## src/rtl/dpram_port0_arbiter.sv

```systemverilog
// dpram_port0_arbiter: arbitrates two requesters onto RAM port 0 with
// round-robin fairness, lockable ownership bursts and tagged read returns.
module dpram_port0_arbiter #(
    parameter int ADDR_WIDTH = 4,
    parameter int DATA_WIDTH = 8,
    parameter int MAX_BURST  = 4
) (
    input  logic                  clk,
    input  logic                  rst_n,
    input  logic                  req_a,
    input  logic                  req_b,
    input  logic                  we_a,
    input  logic                  we_b,
    input  logic                  lock_a,
    input  logic                  lock_b,
    input  logic [ADDR_WIDTH-1:0] addr_a,
    input  logic [ADDR_WIDTH-1:0] addr_b,
    input  logic [DATA_WIDTH-1:0] wdata_a,
    input  logic [DATA_WIDTH-1:0] wdata_b,
    output logic                  gnt_a,
    output logic                  gnt_b,
    output logic                  rvalid_a,
    output logic                  rvalid_b,
    output logic [DATA_WIDTH-1:0] rdata,
    output logic                  ram_wr_en,
    output logic                  ram_port_en_0,
    output logic [ADDR_WIDTH-1:0] ram_addr_0,
    output logic [DATA_WIDTH-1:0] ram_data_in,
    input  logic [DATA_WIDTH-1:0] ram_data_out_0
);

    localparam int CW = $clog2(MAX_BURST + 1);
    localparam logic [CW-1:0] BURST_LIMIT = CW'(MAX_BURST);

    typedef enum logic [1:0] {
        IDLE,
        OWN_A,
        OWN_B
    } state_t;

    state_t                state_q, state_d;
    logic                  last_b_q, last_b_d;   // 1: B was granted most recently
    logic [CW-1:0]         burst_q, burst_d;     // grants given to current owner
    logic                  gnt_a_c, gnt_b_c;
    logic                  idle_gnt_a, idle_gnt_b;
    logic                  gnt_any;
    logic                  we_sel;
    logic [ADDR_WIDTH-1:0] addr_sel;
    logic [DATA_WIDTH-1:0] wdata_sel;

    logic                  port_en_q, wr_en_q;
    logic [ADDR_WIDTH-1:0] addr_q;
    logic [DATA_WIDTH-1:0] data_q;
    logic                  rd_pend_a_q, rd_pend_b_q;
    logic                  rvalid_a_q, rvalid_b_q;

    // Round-robin decision used whenever nobody holds ownership
    assign idle_gnt_a = req_a & (~req_b | last_b_q);
    assign idle_gnt_b = req_b & (~req_a | ~last_b_q);

    // Grant selection and next ownership / pointer / burst count
    always_comb begin
        state_d  = state_q;
        last_b_d = last_b_q;
        burst_d  = burst_q;
        gnt_a_c  = 1'b0;
        gnt_b_c  = 1'b0;

        case (state_q)
            OWN_A: begin
                if (req_a && lock_a) begin
                    if (req_b && (burst_q >= BURST_LIMIT)) gnt_b_c = 1'b1;
                    else                                   gnt_a_c = 1'b1;
                end else begin
                    gnt_a_c = idle_gnt_a;
                    gnt_b_c = idle_gnt_b;
                end
            end
            OWN_B: begin
                if (req_b && lock_b) begin
                    if (req_a && (burst_q >= BURST_LIMIT)) gnt_a_c = 1'b1;
                    else                                   gnt_b_c = 1'b1;
                end else begin
                    gnt_a_c = idle_gnt_a;
                    gnt_b_c = idle_gnt_b;
                end
            end
            default: begin
                gnt_a_c = idle_gnt_a;
                gnt_b_c = idle_gnt_b;
            end
        endcase

        // Burst count includes the grant that takes ownership, so an owner
        // gets MAX_BURST beats in total before yielding; saturates when alone.
        if (gnt_a_c) begin
            last_b_d = 1'b0;
            if (lock_a) begin
                state_d = OWN_A;
                if (state_q == OWN_A)
                    burst_d = (burst_q >= BURST_LIMIT) ? burst_q : burst_q + CW'(1);
                else
                    burst_d = CW'(1);
            end else begin
                state_d = IDLE;
                burst_d = '0;
            end
        end else if (gnt_b_c) begin
            last_b_d = 1'b1;
            if (lock_b) begin
                state_d = OWN_B;
                if (state_q == OWN_B)
                    burst_d = (burst_q >= BURST_LIMIT) ? burst_q : burst_q + CW'(1);
                else
                    burst_d = CW'(1);
            end else begin
                state_d = IDLE;
                burst_d = '0;
            end
        end else begin
            state_d = IDLE;
            burst_d = '0;
        end
    end

    assign gnt_any   = gnt_a_c | gnt_b_c;
    assign we_sel    = gnt_b_c ? we_b    : we_a;
    assign addr_sel  = gnt_b_c ? addr_b  : addr_a;
    assign wdata_sel = gnt_b_c ? wdata_b : wdata_a;

    // Ownership state, round-robin pointer and burst counter
    always_ff @(posedge clk or negedge rst_n) begin
        if (!rst_n) begin
            state_q  <= IDLE;
            last_b_q <= 1'b1;
            burst_q  <= '0;
        end else begin
            state_q  <= state_d;
            last_b_q <= last_b_d;
            burst_q  <= burst_d;
        end
    end

    // Register the accepted command onto the RAM port; address/data hold when idle
    always_ff @(posedge clk or negedge rst_n) begin
        if (!rst_n) begin
            port_en_q <= 1'b0;
            wr_en_q   <= 1'b0;
            addr_q    <= '0;
            data_q    <= '0;
        end else begin
            port_en_q <= gnt_any;
            wr_en_q   <= gnt_any & we_sel;
            if (gnt_any) begin
                addr_q <= addr_sel;
                data_q <= wdata_sel;
            end
        end
    end

    // Two-stage read tag pipeline aligned with the RAM's registered output
    always_ff @(posedge clk or negedge rst_n) begin
        if (!rst_n) begin
            rd_pend_a_q <= 1'b0;
            rd_pend_b_q <= 1'b0;
            rvalid_a_q  <= 1'b0;
            rvalid_b_q  <= 1'b0;
        end else begin
            rd_pend_a_q <= gnt_a_c & ~we_a;
            rd_pend_b_q <= gnt_b_c & ~we_b;
            rvalid_a_q  <= rd_pend_a_q;
            rvalid_b_q  <= rd_pend_b_q;
        end
    end

    assign gnt_a         = gnt_a_c & rst_n;
    assign gnt_b         = gnt_b_c & rst_n;
    assign rvalid_a      = rvalid_a_q;
    assign rvalid_b      = rvalid_b_q;
    assign rdata         = ram_data_out_0;
    assign ram_wr_en     = wr_en_q;
    assign ram_port_en_0 = port_en_q;
    assign ram_addr_0    = addr_q;
    assign ram_data_in   = data_q;

endmodule

```

## config.mk

```make
export PLATFORM = ihp-sg13g2
export DESIGN_NAME = dpram_port0_arbiter
export DESIGN_NICKNAME = d
export VERILOG_FILES = /design/src/rtl/dpram_port0_arbiter.sv
export SDC_FILE = /design/constraint.sdc
export NUM_CORES = 1
export LEC_CHECK = 0
export BUFFER_PORTS_ARGS = -buffer_cell sg13g2_buf_4
export CAP_MARGIN = 20
export CORE_MARGIN = 20
export CORE_UTILIZATION = 48
export CTS_CLUSTER_SIZE = 8
export DETAILED_ROUTE_END_ITERATION = 8
export PLACE_DENSITY = 0.82
export SYNTH_ARGS = -nofsm -noshare
export SYNTH_HDL_FRONTEND = slang
export SYNTH_SLANG_ARGS = --single-unit
```

## constraint.sdc

```tcl
create_clock -name clk -period 1.4 [get_ports clk]
set_input_delay 0.07 -clock clk [delete_from_list [all_inputs] [get_ports clk]]
set_output_delay 0.07 -clock clk [all_outputs]
set_load 0.01 [all_outputs]
```

---- Word level (Yosys, flattened, before mapping) ----
Cells that the tools add are included.
word-level totals
  flip-flop bits (word level) ............. 24
  bits in latches ......................... 0
  bits in writable memories ............... 0
  ROM bits ................................ 0
  output and inout port bits .............. 26
  word-level logic and storage cells ...... 61
  memories kept ........................... 0
cells by class
  $add $sub $neg .......................... 1
  multipliers ............................. 0
  div/mod/pow operators ................... 0
  magnitude comparators ................... 1
  eq/ne operators ......................... 2
  shifts and indexed selects .............. 0
  muxes and demuxes ....................... 26
  bitwise logic cells ..................... 15
  reductions and logical operators ........ 5
operators with widths
  cell                                                      count
  2-to-1 mux 3 bit                                          7
  2-to-1 mux 1 bit                                          12
  2-to-1 mux 8 bit                                          1
  AND 1 bit                                                 7
  2-to-1 mux 2 bit                                          3
  inverter 1 bit                                            5
  logical AND 1 bit                                         4
  2-to-1 mux 4 bit                                          1
  case mux 1 bit (2 select lines)                           2
  adder 3 x 1 -> 3 bit, second input constant               1
  greater-or-equal comparator 3 bit, second input constant  1
  OR 1 bit                                                  3
  == test 2 x 1 -> 1 bit, second input constant             1
  == test 2 bit, second input constant                      1
  nonzero test 2 bit                                        1

---- Depth between registers and ports, before layout ----
Gate-level depths: netlist of run 1.
  word-level depth ........................ 7
  mapped depth ............................ 8
  gate-level depth less buffers ........... 5

---- Least setup slack after synthesis of run 1 ----
Ideal clock, no wire load.
  path type ............................... flip-flop to flip-flop
  start ................................... register burst_q[2]
  end ..................................... register addr_q[0], in the netlist ram_addr_0[0]
  library setup time ...................... 122 ps
  arrival ................................. 1000 ps
  required time ........................... 1278 ps
  setup slack ............................. 278 ps
  cell stages (with the launch flop) ...... 8
  buffers on the path ..................... 2
  cell sequence ........................... dfrbpq_1 and2_1 or3_1 and4_1 buf_8 buf_16 mux2_1 mux2_1
between the ends
  word-level cells in the longest chain between the ends .. 6
  elaborated cells between the ends (all ways) .. 15
ends and longest elaborated chain
  element                                       line      text
  start, declared                               43        logic [CW-1:0] burst_q, burst_d;
  start signal, assigned                        140       burst_q <= burst_d;
  greater-or-equal comparator 3 bit *           72, 81
  logical AND 1 bit, on equally long branches   81, 72
  2-to-1 mux 1 bit, on equally long branches    81, 72
  2-to-1 mux 1 bit, on equally long branches    80, 71
  case mux 1 bit (2 select lines)               69        case (state_q)
  2-to-1 mux 4 bit or OR 1 bit (tied branches)  128, 126
  end signal, assigned                          155       addr_q <= addr_sel;
  end, declared                                 52        logic [ADDR_WIDTH-1:0] addr_q;
Mark *: on every way between the ends. The rest lies on a longest branch, timed or not.
A chain may end at the register's enable or synchronous reset.

---- Worst setup path after layout of run 1 ----
  start ................................... register burst_q[2]
  end ..................................... register data_q[5], in the netlist ram_data_in[5]
between the ends
  word-level cells in the longest chain between the ends .. 6
  elaborated cells between the ends (all ways) .. 15
ends and longest elaborated chain
  element                                       line      text
  greater-or-equal comparator 3 bit *           72, 81
  logical AND 1 bit, on equally long branches   81, 72
  2-to-1 mux 1 bit, on equally long branches    81, 72
  2-to-1 mux 1 bit, on equally long branches    80, 71
  case mux 1 bit (2 select lines)               69
  2-to-1 mux 8 bit or OR 1 bit (tied branches)  129, 126
  end signal, assigned                          156       data_q <= wdata_sel;
  end, declared                                 53        logic [DATA_WIDTH-1:0] data_q;
Marks and branches as above.

==> results.cfg, run 1 <==
[status]
run_status = finished, final reports clean

[layout]
final_cell_mix = buf_4 (50), dfrbpq_1 (23), mux2_1 (16), mux2_2 (9)
drive_above_1_share_pct = 43.2
nNetsFinal = 204
final-instance-count-excl-fill = 162
area_growth_pct = 29.7
diodes = 0
layout_commonest_cell = buf_4

[timing]
post-route-min-period_ns = 1.29
tightestPinTransition_ns = 0.215
slew_viol_final = 0
setup_violations = 0
grt_setup_unrepaired = no
finClkSkew_ns = 0.00103
drv_fanout = 0
fin_crit_sh_pct = 92.1
max_slew_margin_pct = 91.4
hold_viol = 0
tns_ns = 0
timing.fmax_mhz = 776

[worst_setup_path]
cp_cell_sequence = and2_1, or3_1, and4_2, buf_2, mux2_2, mux2_1
endpoint_kind = register
cpMaxStageDelayCell = dfrbpq_1
start_kind = register
max_stage_delay_ns = 0.26
cp_max_fo = 7
worstPathArrival_ns = 1.37
path_class = register to register
crit_required_ns = 1.48

[logic_synthesis]
synth_area_um2 = 2290
yosysWarnings = 1
yosysSeqAreaShare_pct = 51.4
netlist_instances = 108
synth-seq-cells = 24
synth_fp_nets = 148
syn-mean-instance-area_um2 = 21.2
synth.distinct_cells = 26

[route]
vias_per_cell = 5.87
dr_wl_metal4_um = 51
firstDrtPassIters = 4
wl_per_cell_um = 29.4
ant_nets = 0
metal3_length_um = 1950
drcViolationCount = 0
drt_iter0_drc = 41
wl_um = 4760
vias = 951
wl_metal2_um = 2760

[placement]
port_buffers = 49
dp.final_hpwl_um = 4000
gp_congestion = 0.592
place_inst = 155

[cts]
cts_buffer_depth = 2
cts_buffers = 5
path_clk_slew_ns = 0.07
cts_htree_levels = 2
clock-root-buffer = buf_2
clock-sinks = 24
cts_setup_buffers = 0
cts_tree = built
clkLatencyLatePin_ns = 0.19

[die]
fp-row-count = 17
nWellTaps = 0
dieHeight_um = 109
pin_count = 66
dieArea_um2 = 11900
coreArea_um2 = 4410
initial_core_util_pct = 51.9
die_w_um = 109

[power_and_ir_drop]
power_leakage_nw = 114
cellPowerDensity_nw_per_um2 = 672
p_total_mw = 2.00
vdd_drop_max_uv = 3350

[min_path]
hold_path.class = input pin to register

[global_route]
grt_first_pass_wirelength_um = 7470
grt_max_degree = 9
grt-ovfl-total = 0
grt_use_total_pct = 5.74
grt_pass1_vias = 1048
antenna_found_initial = 0

[flow_run]
cap_violations = 0
[timing repair]
action	CTS	global route
hold buffers	0	2
endpoints found under the setup margin	0	4
gates resized for setup	0	3
endpoints found under the hold margin	0	2
[where the power goes]
part / internal, mW / switching [mW]
combinational: 0.391 / 0.212
clock: 0.0718 / 0.134
sequential: 1.13 / 0.0607
[critical path, delay by kind of cell, from the launching register on]
family	cells	cell delay, ns
multiplexers	2	0.33
flip-flops	1	0.26
buffers and inverters	1	0.15
AND/OR/NAND/NOR	3	0.45
[kinds of logic after synthesis]
group	share of synthesized area, %
AND/OR/NAND/NOR	14.0
multiplexers	20.5
XOR/XNOR	1.27
AO/OA/AOI/OAI	3.33
buffers and inverters	9.52
flip-flops	51.4
[per-stage QoR]
stage | area (um^2) | hold slack (ns) | setup WS [ns] | utilization (%)
6_report | 2970 | 0.0572 | 0.111 | 67.3
5_1_grt | 2970 | 0.0423 | 0.0138 | 67.3
4_1_cts | 2930 | 0.00678 | 0.0482 | 66.4
3_5_place_dp | 2880 | 0.140 | 0.0703 | 65.4
3_3_place_gp | 2880 | 0.140 | 0.151 | 65.4
2_1_floorplan | 2290 | 0.126 | 0.278 | -
[cell usage after synthesis]
| cell | n | area [um^2] |
|---|---|---|
| or2_2 | 1 | 10.9 |
| a21oi_1 | 4 | 36.3 |
| a21o_1 | 1 | 12.7 |
| nor3_1 | 1 | 9.07 |
| nand2b_1 | 5 | 45.4 |
| or3_1 | 1 | 12.7 |
| xor2_1 | 1 | 14.5 |
| xnor2_1 | 1 | 14.5 |
| nor2_1 | 3 | 21.8 |
| buf_1 | 8 | 58.1 |
| mux2_1 | 16 | 290 |
| buf_8 | 2 | 47.2 |
| dfrbpq_1 | 24 | 1180 |
| nand4_1 | 2 | 21.8 |
| and2_1 | 2 | 18.1 |
| buf_16 | 2 | 90.7 |
| nor2b_1 | 4 | 36.3 |
| inv_1 | 4 | 21.8 |
| nand3_1 | 5 | 45.4 |
| mux2_2 | 9 | 180 |
| nand2_1 | 3 | 21.8 |
| nand2_2 | 1 | 10.9 |
| and3_1 | 2 | 25.4 |
| nand3b_1 | 2 | 25.4 |
| and4_1 | 1 | 14.5 |
| o21ai_1 | 3 | 27.2 |
[layer usage]
layer / global-route usage [%] / part of all wire [%] / vias up
Metal1: - / - / 494
Metal2: 15.2 / 58 / 445
Metal3: 8.57 / 41 / 12
Metal4: 0.0402 / 1.1 / 0
Metal5: 0 / 0 / -
[final cells by class]
class,count,area (um^2)
repair buffers,61,827
inverters,4,21.8
flip-flops and latches,24,1180
multi-input cells,68,896
fillers,210,1440
clock buffers,5,45.4
[sequential cells by signal (all words and copies together), names as in the netlist]
signal         cells
ram_data_in        8
ram_addr_0         4
burst_q            3
state_q            2
last_b_q           1
ram_port_en_0      1
ram_wr_en          1
rd_pend_a_q        1
rd_pend_b_q        1
rvalid_a           1
rvalid_b           1
[worst paths after layout]
path | startpoint | end | slack, ns | cells past startpoint
setup / recovery | burst_q[2]$_DFF_PN0_ | ram_data_in[5]$_DFFE_PN0P_ | 0.11 | 6
hold / removal | lock_a | state_q[0]$_DFF_PN0_ | 0.06 | 3
setup reg to reg | burst_q[2]$_DFF_PN0_ | ram_data_in[5]$_DFFE_PN0P_ | 0.11 | 6
hold reg to reg | rd_pend_a_q$_DFF_PN0_ | rvalid_a$_DFF_PN0_ | 0.20 | 0
max in group asynchronous | rst_n | state_q[1]$_DFF_PN0_ | 1.03 | 2
min in group asynchronous | rst_n | burst_q[1]$_DFF_PN0_ | 0.09 | 1
(Power assumes the default switching activity.)
==> run 2: changes to the inputs <==
--- a/config.mk
+++ b/config.mk
@@ -12,6 +12,7 @@
 export CTS_CLUSTER_SIZE = 8
 export DETAILED_ROUTE_END_ITERATION = 8
 export PLACE_DENSITY = 0.82
+export RECOVER_POWER = 100
 export SYNTH_ARGS = -nofsm -noshare
 export SYNTH_HDL_FRONTEND = slang
 export SYNTH_SLANG_ARGS = --single-unit
==> run 2 against run 1 <==
Against the previous run: die area unchanged; wire length down 0.29%; worst hold slack worse by 0.0023 ns; via count up 0.74%; maximum frequency about the same; setup slack about the same; clock skew up 0.0029 ns; register-to-register slack about the same; first-iteration DRC count down 7.3%; combinational power down 10%; sequential cell count unchanged; total power down 3.5%; critical path type unchanged; largest cell class unchanged.
==> results.cfg, run 2 (synthesized netlist as in run 1, its figures left out) <==
[placement]
place_inst = 155
port_buffers = 49
gp_congestion = 0.592
dp.final_hpwl_um = 4000

[power_and_ir_drop]
p_total_mw = 1.93
intPower_mw = 1.53
vdd_drop_max_uv = 5120
p_switching_uw = 398
p_clk_share_pct = 10.9
switching_share_pct = 20.7
comb_power_share_pct = 28.1
cellPowerDensity_nw_per_um2 = 670
power_leakage_nw = 116
p_seq_share_pct = 61.1

[worst_setup_path]
r2r_cells = 6
cp_cell_sequence = and2_1, or3_1, and4_2, buf_2, mux2_2, mux2_1
worstPathArrival_ns = 1.37
cp_max_fo = 7
crit_required_ns = 1.48
start_kind = register
endpoint_kind = register
max_stage_delay_ns = 0.26
path_class = register to register
cpMaxStageDelayCell = dfrbpq_1

[cts]
clock-sinks = 24
cts_buffers = 5
clkLatencyLatePin_ns = 0.19
cts_tree = built
clock-root-buffer = buf_2
cts_buffer_depth = 2
cts_htree_levels = 2
cts_setup_buffers = 0
path_clk_slew_ns = 0.07

[timing]
drv_fanout = 0
tightestPinTransition_ns = 0.217
tns_ns = 0
finClkSkew_ns = 0.00395
setup_violations = 0
max_slew_margin_pct = 91.4
slew_viol_final = 0
hold_slack_ns = 0.0549
timing.fmax_mhz = 776
fin_crit_sh_pct = 92.1
hold_viol = 0
grt_setup_unrepaired = no
post-route-min-period_ns = 1.29

[route]
drt_iter0_drc = 38
wl_per_cell_um = 29.3
wl_um = 4740
ant_nets = 0
metal3_length_um = 1950
wl_metal2_um = 2730
dr_wl_metal4_um = 61
firstDrtPassIters = 4
drcViolationCount = 0
vias = 958
vias_per_cell = 5.91

[die]
coreArea_um2 = 4410
dieArea_um2 = 11900
initial_core_util_pct = 51.9
die_w_um = 109
nWellTaps = 0
dieHeight_um = 109
fp-row-count = 17
pin_count = 66

[layout]
final_cell_mix = buf_4 (31), dfrbpq_1 (23), buf_1 (19), mux2_1 (16), mux2_2 (9)
seq_area_um2 = 1180
final-instance-count-excl-fill = 162
drive_above_1_share_pct = 32.1
layout_commonest_cell = buf_4
n_fill_cell = 218
largest_reg_flops = 8
diodes = 0
area_growth_pct = 25.7
final_util_pct = 65.2
nNetsFinal = 204
multiInputGateArea_um2 = 896

[global_route]
grt_pass1_vias = 1048
grt-ovfl-total = 0
grt_first_pass_wirelength_um = 7470
grt_max_degree = 9
grt_use_total_pct = 5.74
antenna_found_initial = 0

[min_path]
whs_path_depth = 3
hold_path.class = input pin to register

[status]
run_status = finished, final reports clean

[flow_run]
cap_violations = 0
==> run 2: cell type report <==
class	instances	share of cell area, %
sequential	24	40.9
multi-input combinational	68	31.2
timing repair buffer	61	25.6
clock buffer	5	1.58
inverter	4	0.757
==> run 2: power by group through the flow <==
stage	logic, mW	registers (mW)	clock network (mW)
6_report	0.541	1.18	0.209
5_1_grt	0.589	1.19	0.231
4_1_cts	0.606	1.19	0.211
3_5_place_dp	0.601	1.20	0
3_3_place_gp	0.587	1.20	0
2_1_floorplan	0.342	1.21	0
==> run 2: final timing paths <==
check,slack [ns],from,to
setup / recovery,0.11,burst_q[2]$_DFF_PN0_,ram_data_in[5]$_DFFE_PN0P_
min in group asynchronous,0.21,rst_n,burst_q[1]$_DFF_PN0_
hold reg to reg,0.20,rd_pend_b_q$_DFF_PN0_,rvalid_b$_DFF_PN0_
setup reg to reg,0.11,burst_q[2]$_DFF_PN0_,ram_data_in[5]$_DFFE_PN0P_
hold / removal,0.05,lock_a,state_q[0]$_DFF_PN0_
max in group asynchronous,0.91,rst_n,rvalid_a$_DFF_PN0_
==> run 2: metal layers <==
| layer | vias to the layer above | share of wire [%] | global-route usage (%) |
|---|---|---|---|
| Metal4 | 0 | 1.3 | 0.0402 |
| Metal2 | 450 | 58 | 15.2 |
| Metal3 | 16 | 41 | 8.57 |
| Metal5 | - | 0 | 0 |
| Metal1 | 492 | - | - |
==> run 2: what timing repair did <==
action | in CTS | in global routing
hold endpoints to repair | 0 | 2
gates resized for setup | 0 | 3
setup endpoints to repair | 0 | 4
hold buffers | 0 | 2
==> run 2: worst max-delay path: cells and delay by family, from the launching register on <==
| family | cells | cell delay [ns] |
|---|---|---|
| buf+inv | 1 | 0.15 |
| flops | 1 | 0.26 |
| mux | 2 | 0.33 |
| simple gates | 3 | 0.44 |
==> run 2: through the flow <==
step | instance area (um^2) | setup WS [ns]
6_report | 2880 | 0.111
5_1_grt | 2880 | 0.0138
4_1_cts | 2930 | 0.0482
3_5_place_dp | 2880 | 0.0703
3_3_place_gp | 2880 | 0.151
2_1_floorplan | 2290 | 0.278
==> run 3: changes to the inputs <==
--- a/config.mk
+++ b/config.mk
@@ -7,11 +7,13 @@
 export LEC_CHECK = 0
 export BUFFER_PORTS_ARGS = -buffer_cell sg13g2_buf_4
 export CAP_MARGIN = 20
+export CORE_ASPECT_RATIO = 1.25
 export CORE_MARGIN = 20
-export CORE_UTILIZATION = 48
+export CORE_UTILIZATION = 43
 export CTS_CLUSTER_SIZE = 8
 export DETAILED_ROUTE_END_ITERATION = 8
-export PLACE_DENSITY = 0.82
+export GPL_TIMING_DRIVEN = 0
+export PLACE_DENSITY = 0.77
 export RECOVER_POWER = 100
 export SYNTH_ARGS = -nofsm -noshare
 export SYNTH_HDL_FRONTEND = slang
==> constraint.sdc (replaced) <==
create_clock -name clk -period 1.09 [get_ports clk]
set_input_delay 0.0545 -clock clk [delete_from_list [all_inputs] [get_ports clk]]
set_output_delay 0.0545 -clock clk [all_outputs]
set_load 0.01 [all_outputs]
==> run 3 against run 2 <==
Against the previous run: the run now ends with negative setup slack unresolved; sequential power is 29% higher; cell area is 25% higher; critical endpoint is now ram_addr_0[1]$_DFFE_PN0P_; sequential share of layout area is 8.2 points lower; via count is 13% higher; sequential cell count stayed put; combinational power is 90% higher; clock skew is 0.00057 ns lower; setup slack worse by 0.27 ns; critical path depth is 2 higher; largest power group unchanged; count of clock-buffer cells in the layout is 2 higher; first-iteration DRC count is 34% lower.
==> results.cfg, run 3 (synthesized netlist as in run 1, its figures left out) <==
[timing]
fin_crit_sh_pct = 115
fin_ws_ns = -0.158
hold_slack_ns = 0.0263
tns_ns = -2.43
max_slew_margin_pct = 91.3
timing.fmax_mhz = 801
finClkSkew_ns = 0.00338
grt_setup_unrepaired = yes
hold_viol = 0
slew_viol_final = 0
drv_fanout = 0
setup_violations = 23
post-route-min-period_ns = 1.25
tightestPinTransition_ns = 0.218

[status]
run_status = complete, but fails checks
violations = negative setup slack

[route]
vias = 1085
wl_um = 5730
firstDrtPassIters = 4
drt_iter0_drc = 25
drcViolationCount = 0
ant_nets = 0
wl_per_cell_um = 28.7
vias_per_cell = 5.43

[worst_setup_path]
cp_num_buf_inv = 3
cpMaxStageDelayCell = and4_2
r2r_cells = 8
endpoint_kind = register
max_stage_delay_ns = 0.23
cp_cell_sequence = and2_1, or3_1, and4_2, buf_16, buf_16, buf_2, mux2_1, mux2_1
r2r_slack_ns = -0.16
cp_max_fo = 6
start_kind = register
path_class = register to register
worstPathArrival_ns = 1.32
timing.rr.start = burst_q[2]$_DFF_PN0_
r2r_end = ram_addr_0[1]$_DFFE_PN0P_
cp_top_family = simple AND/OR/NAND/NOR gates
crit_required_ns = 1.16

[power_and_ir_drop]
cellPowerDensity_nw_per_um2 = 811
vdd_drop_max_uv = 5870
power_leakage_nw = 119
p_total_mw = 2.93

[cts]
cts_buffer_depth = 2
clkLatencyLatePin_ns = 0.19
clock-root-buffer = buf_4
cts_tree = built
clock-sinks = 24
path_clk_slew_ns = 0.04
cts_htree_levels = 2
cts_buffers = 5

[placement]
gp_congestion = 0.651
dp.final_hpwl_um = 4320
place_ws_ns = -0.646
place_inst = 172
port_buffers = 56
place_area_um2 = 3160

[die]
initial_core_util_pct = 46.7
pin_count = 66
die_w_um = 105
dieHeight_um = 122
coreArea_um2 = 4900
nWellTaps = 0
fp-row-count = 20
dieArea_um2 = 12800

[global_route]
grt_max_degree = 9
grt_use_total_pct = 6.09
antenna_found_initial = 0
grt_pass1_vias = 1121
grt_first_pass_wirelength_um = 8090
grt-ovfl-total = 0

[layout]
largest_reg_flops = 8
final_util_pct = 73.6
design_area_um2 = 3610
n_fill_cell = 200
final-instance-count-excl-fill = 200
multiInputGateArea_um2 = 914
seq_area_um2 = 1180
layout_commonest_cell = buf_4
final_cell_mix = buf_4 (36), buf_1 (32), dfrbpq_1 (21), mux2_1 (16), dlygate4sd2_1 (16)
diodes = 0
area_growth_pct = 57.6
drive_above_1_share_pct = 36.5
nNetsFinal = 240

[min_path]
hp-start = req_b
whs_endpoint = ram_wr_en$_DFF_PN0_
whs_path_depth = 3
hold_path.class = input pin to register

[flow_run]
cap_violations = 0
-- run 3: routing by layer --
layer   global-route usage [%]  wire length (um)  up-vias  part of all wire [%]
Metal4                       0               135        0                   2.4
Metal1                       -                 -      572                     -
Metal2                    16.2              3050      482                    53
Metal5                       0                 0        -                     0
Metal3                    9.16              2540       31                    44
-- run 3: worst max-delay path by stage --
stage,startpoint,cells past startpoint,slack [ns],to
floorplan,state_q[1]$_DFF_PN0_,7,0.01,ram_addr_0[0]$_DFFE_PN0P_
global placement,burst_q[2]$_DFF_PN0_,6,-0.16,ram_addr_0[0]$_DFFE_PN0P_
detailed placement,req_b,11,-0.65,ram_addr_0[0]$_DFFE_PN0P_
CTS,state_q[0]$_DFF_PN0_,9,-0.20,gnt_a
global route,state_q[0]$_DFF_PN0_,8,-0.22,gnt_a
finish,burst_q[2]$_DFF_PN0_,8,-0.16,ram_addr_0[1]$_DFFE_PN0P_
-- run 3: timing repair --
item / CTS / global route
cloned: 0 / 0
resized for setup: 14 / 21
setup buffers: 14 / 6
endpoints found under the hold margin: 2 / 0
pin swaps: 6 / 9
endpoints found under the setup margin: 21 / 23
hold buffers: 2 / 0
-- run 3: power by group --
part	internal [mW]	switching, mW
registers	1.45	0.0637
clock network	0.190	0.185
logic	0.688	0.343
total	2.33	0.592
-- run 3: final cells by class --
| class | instances | area share [%] |
|---|---|---|
| Timing Repair Buffer | 86 | 34.1 |
| Clock buffer | 7 | 2.42 |
| Buffer | 11 | 4.78 |
| Inverter | 4 | 0.604 |
| Sequential cell | 24 | 32.8 |
| Multi-Input combinational cell | 68 | 25.4 |
-- run 3: tightest hold or removal path, delay by kind of cell --
kind            cells  cell delay, ns
simple gates        1            0.03
compound gates      1            0.04
buf+inv             1            0.06
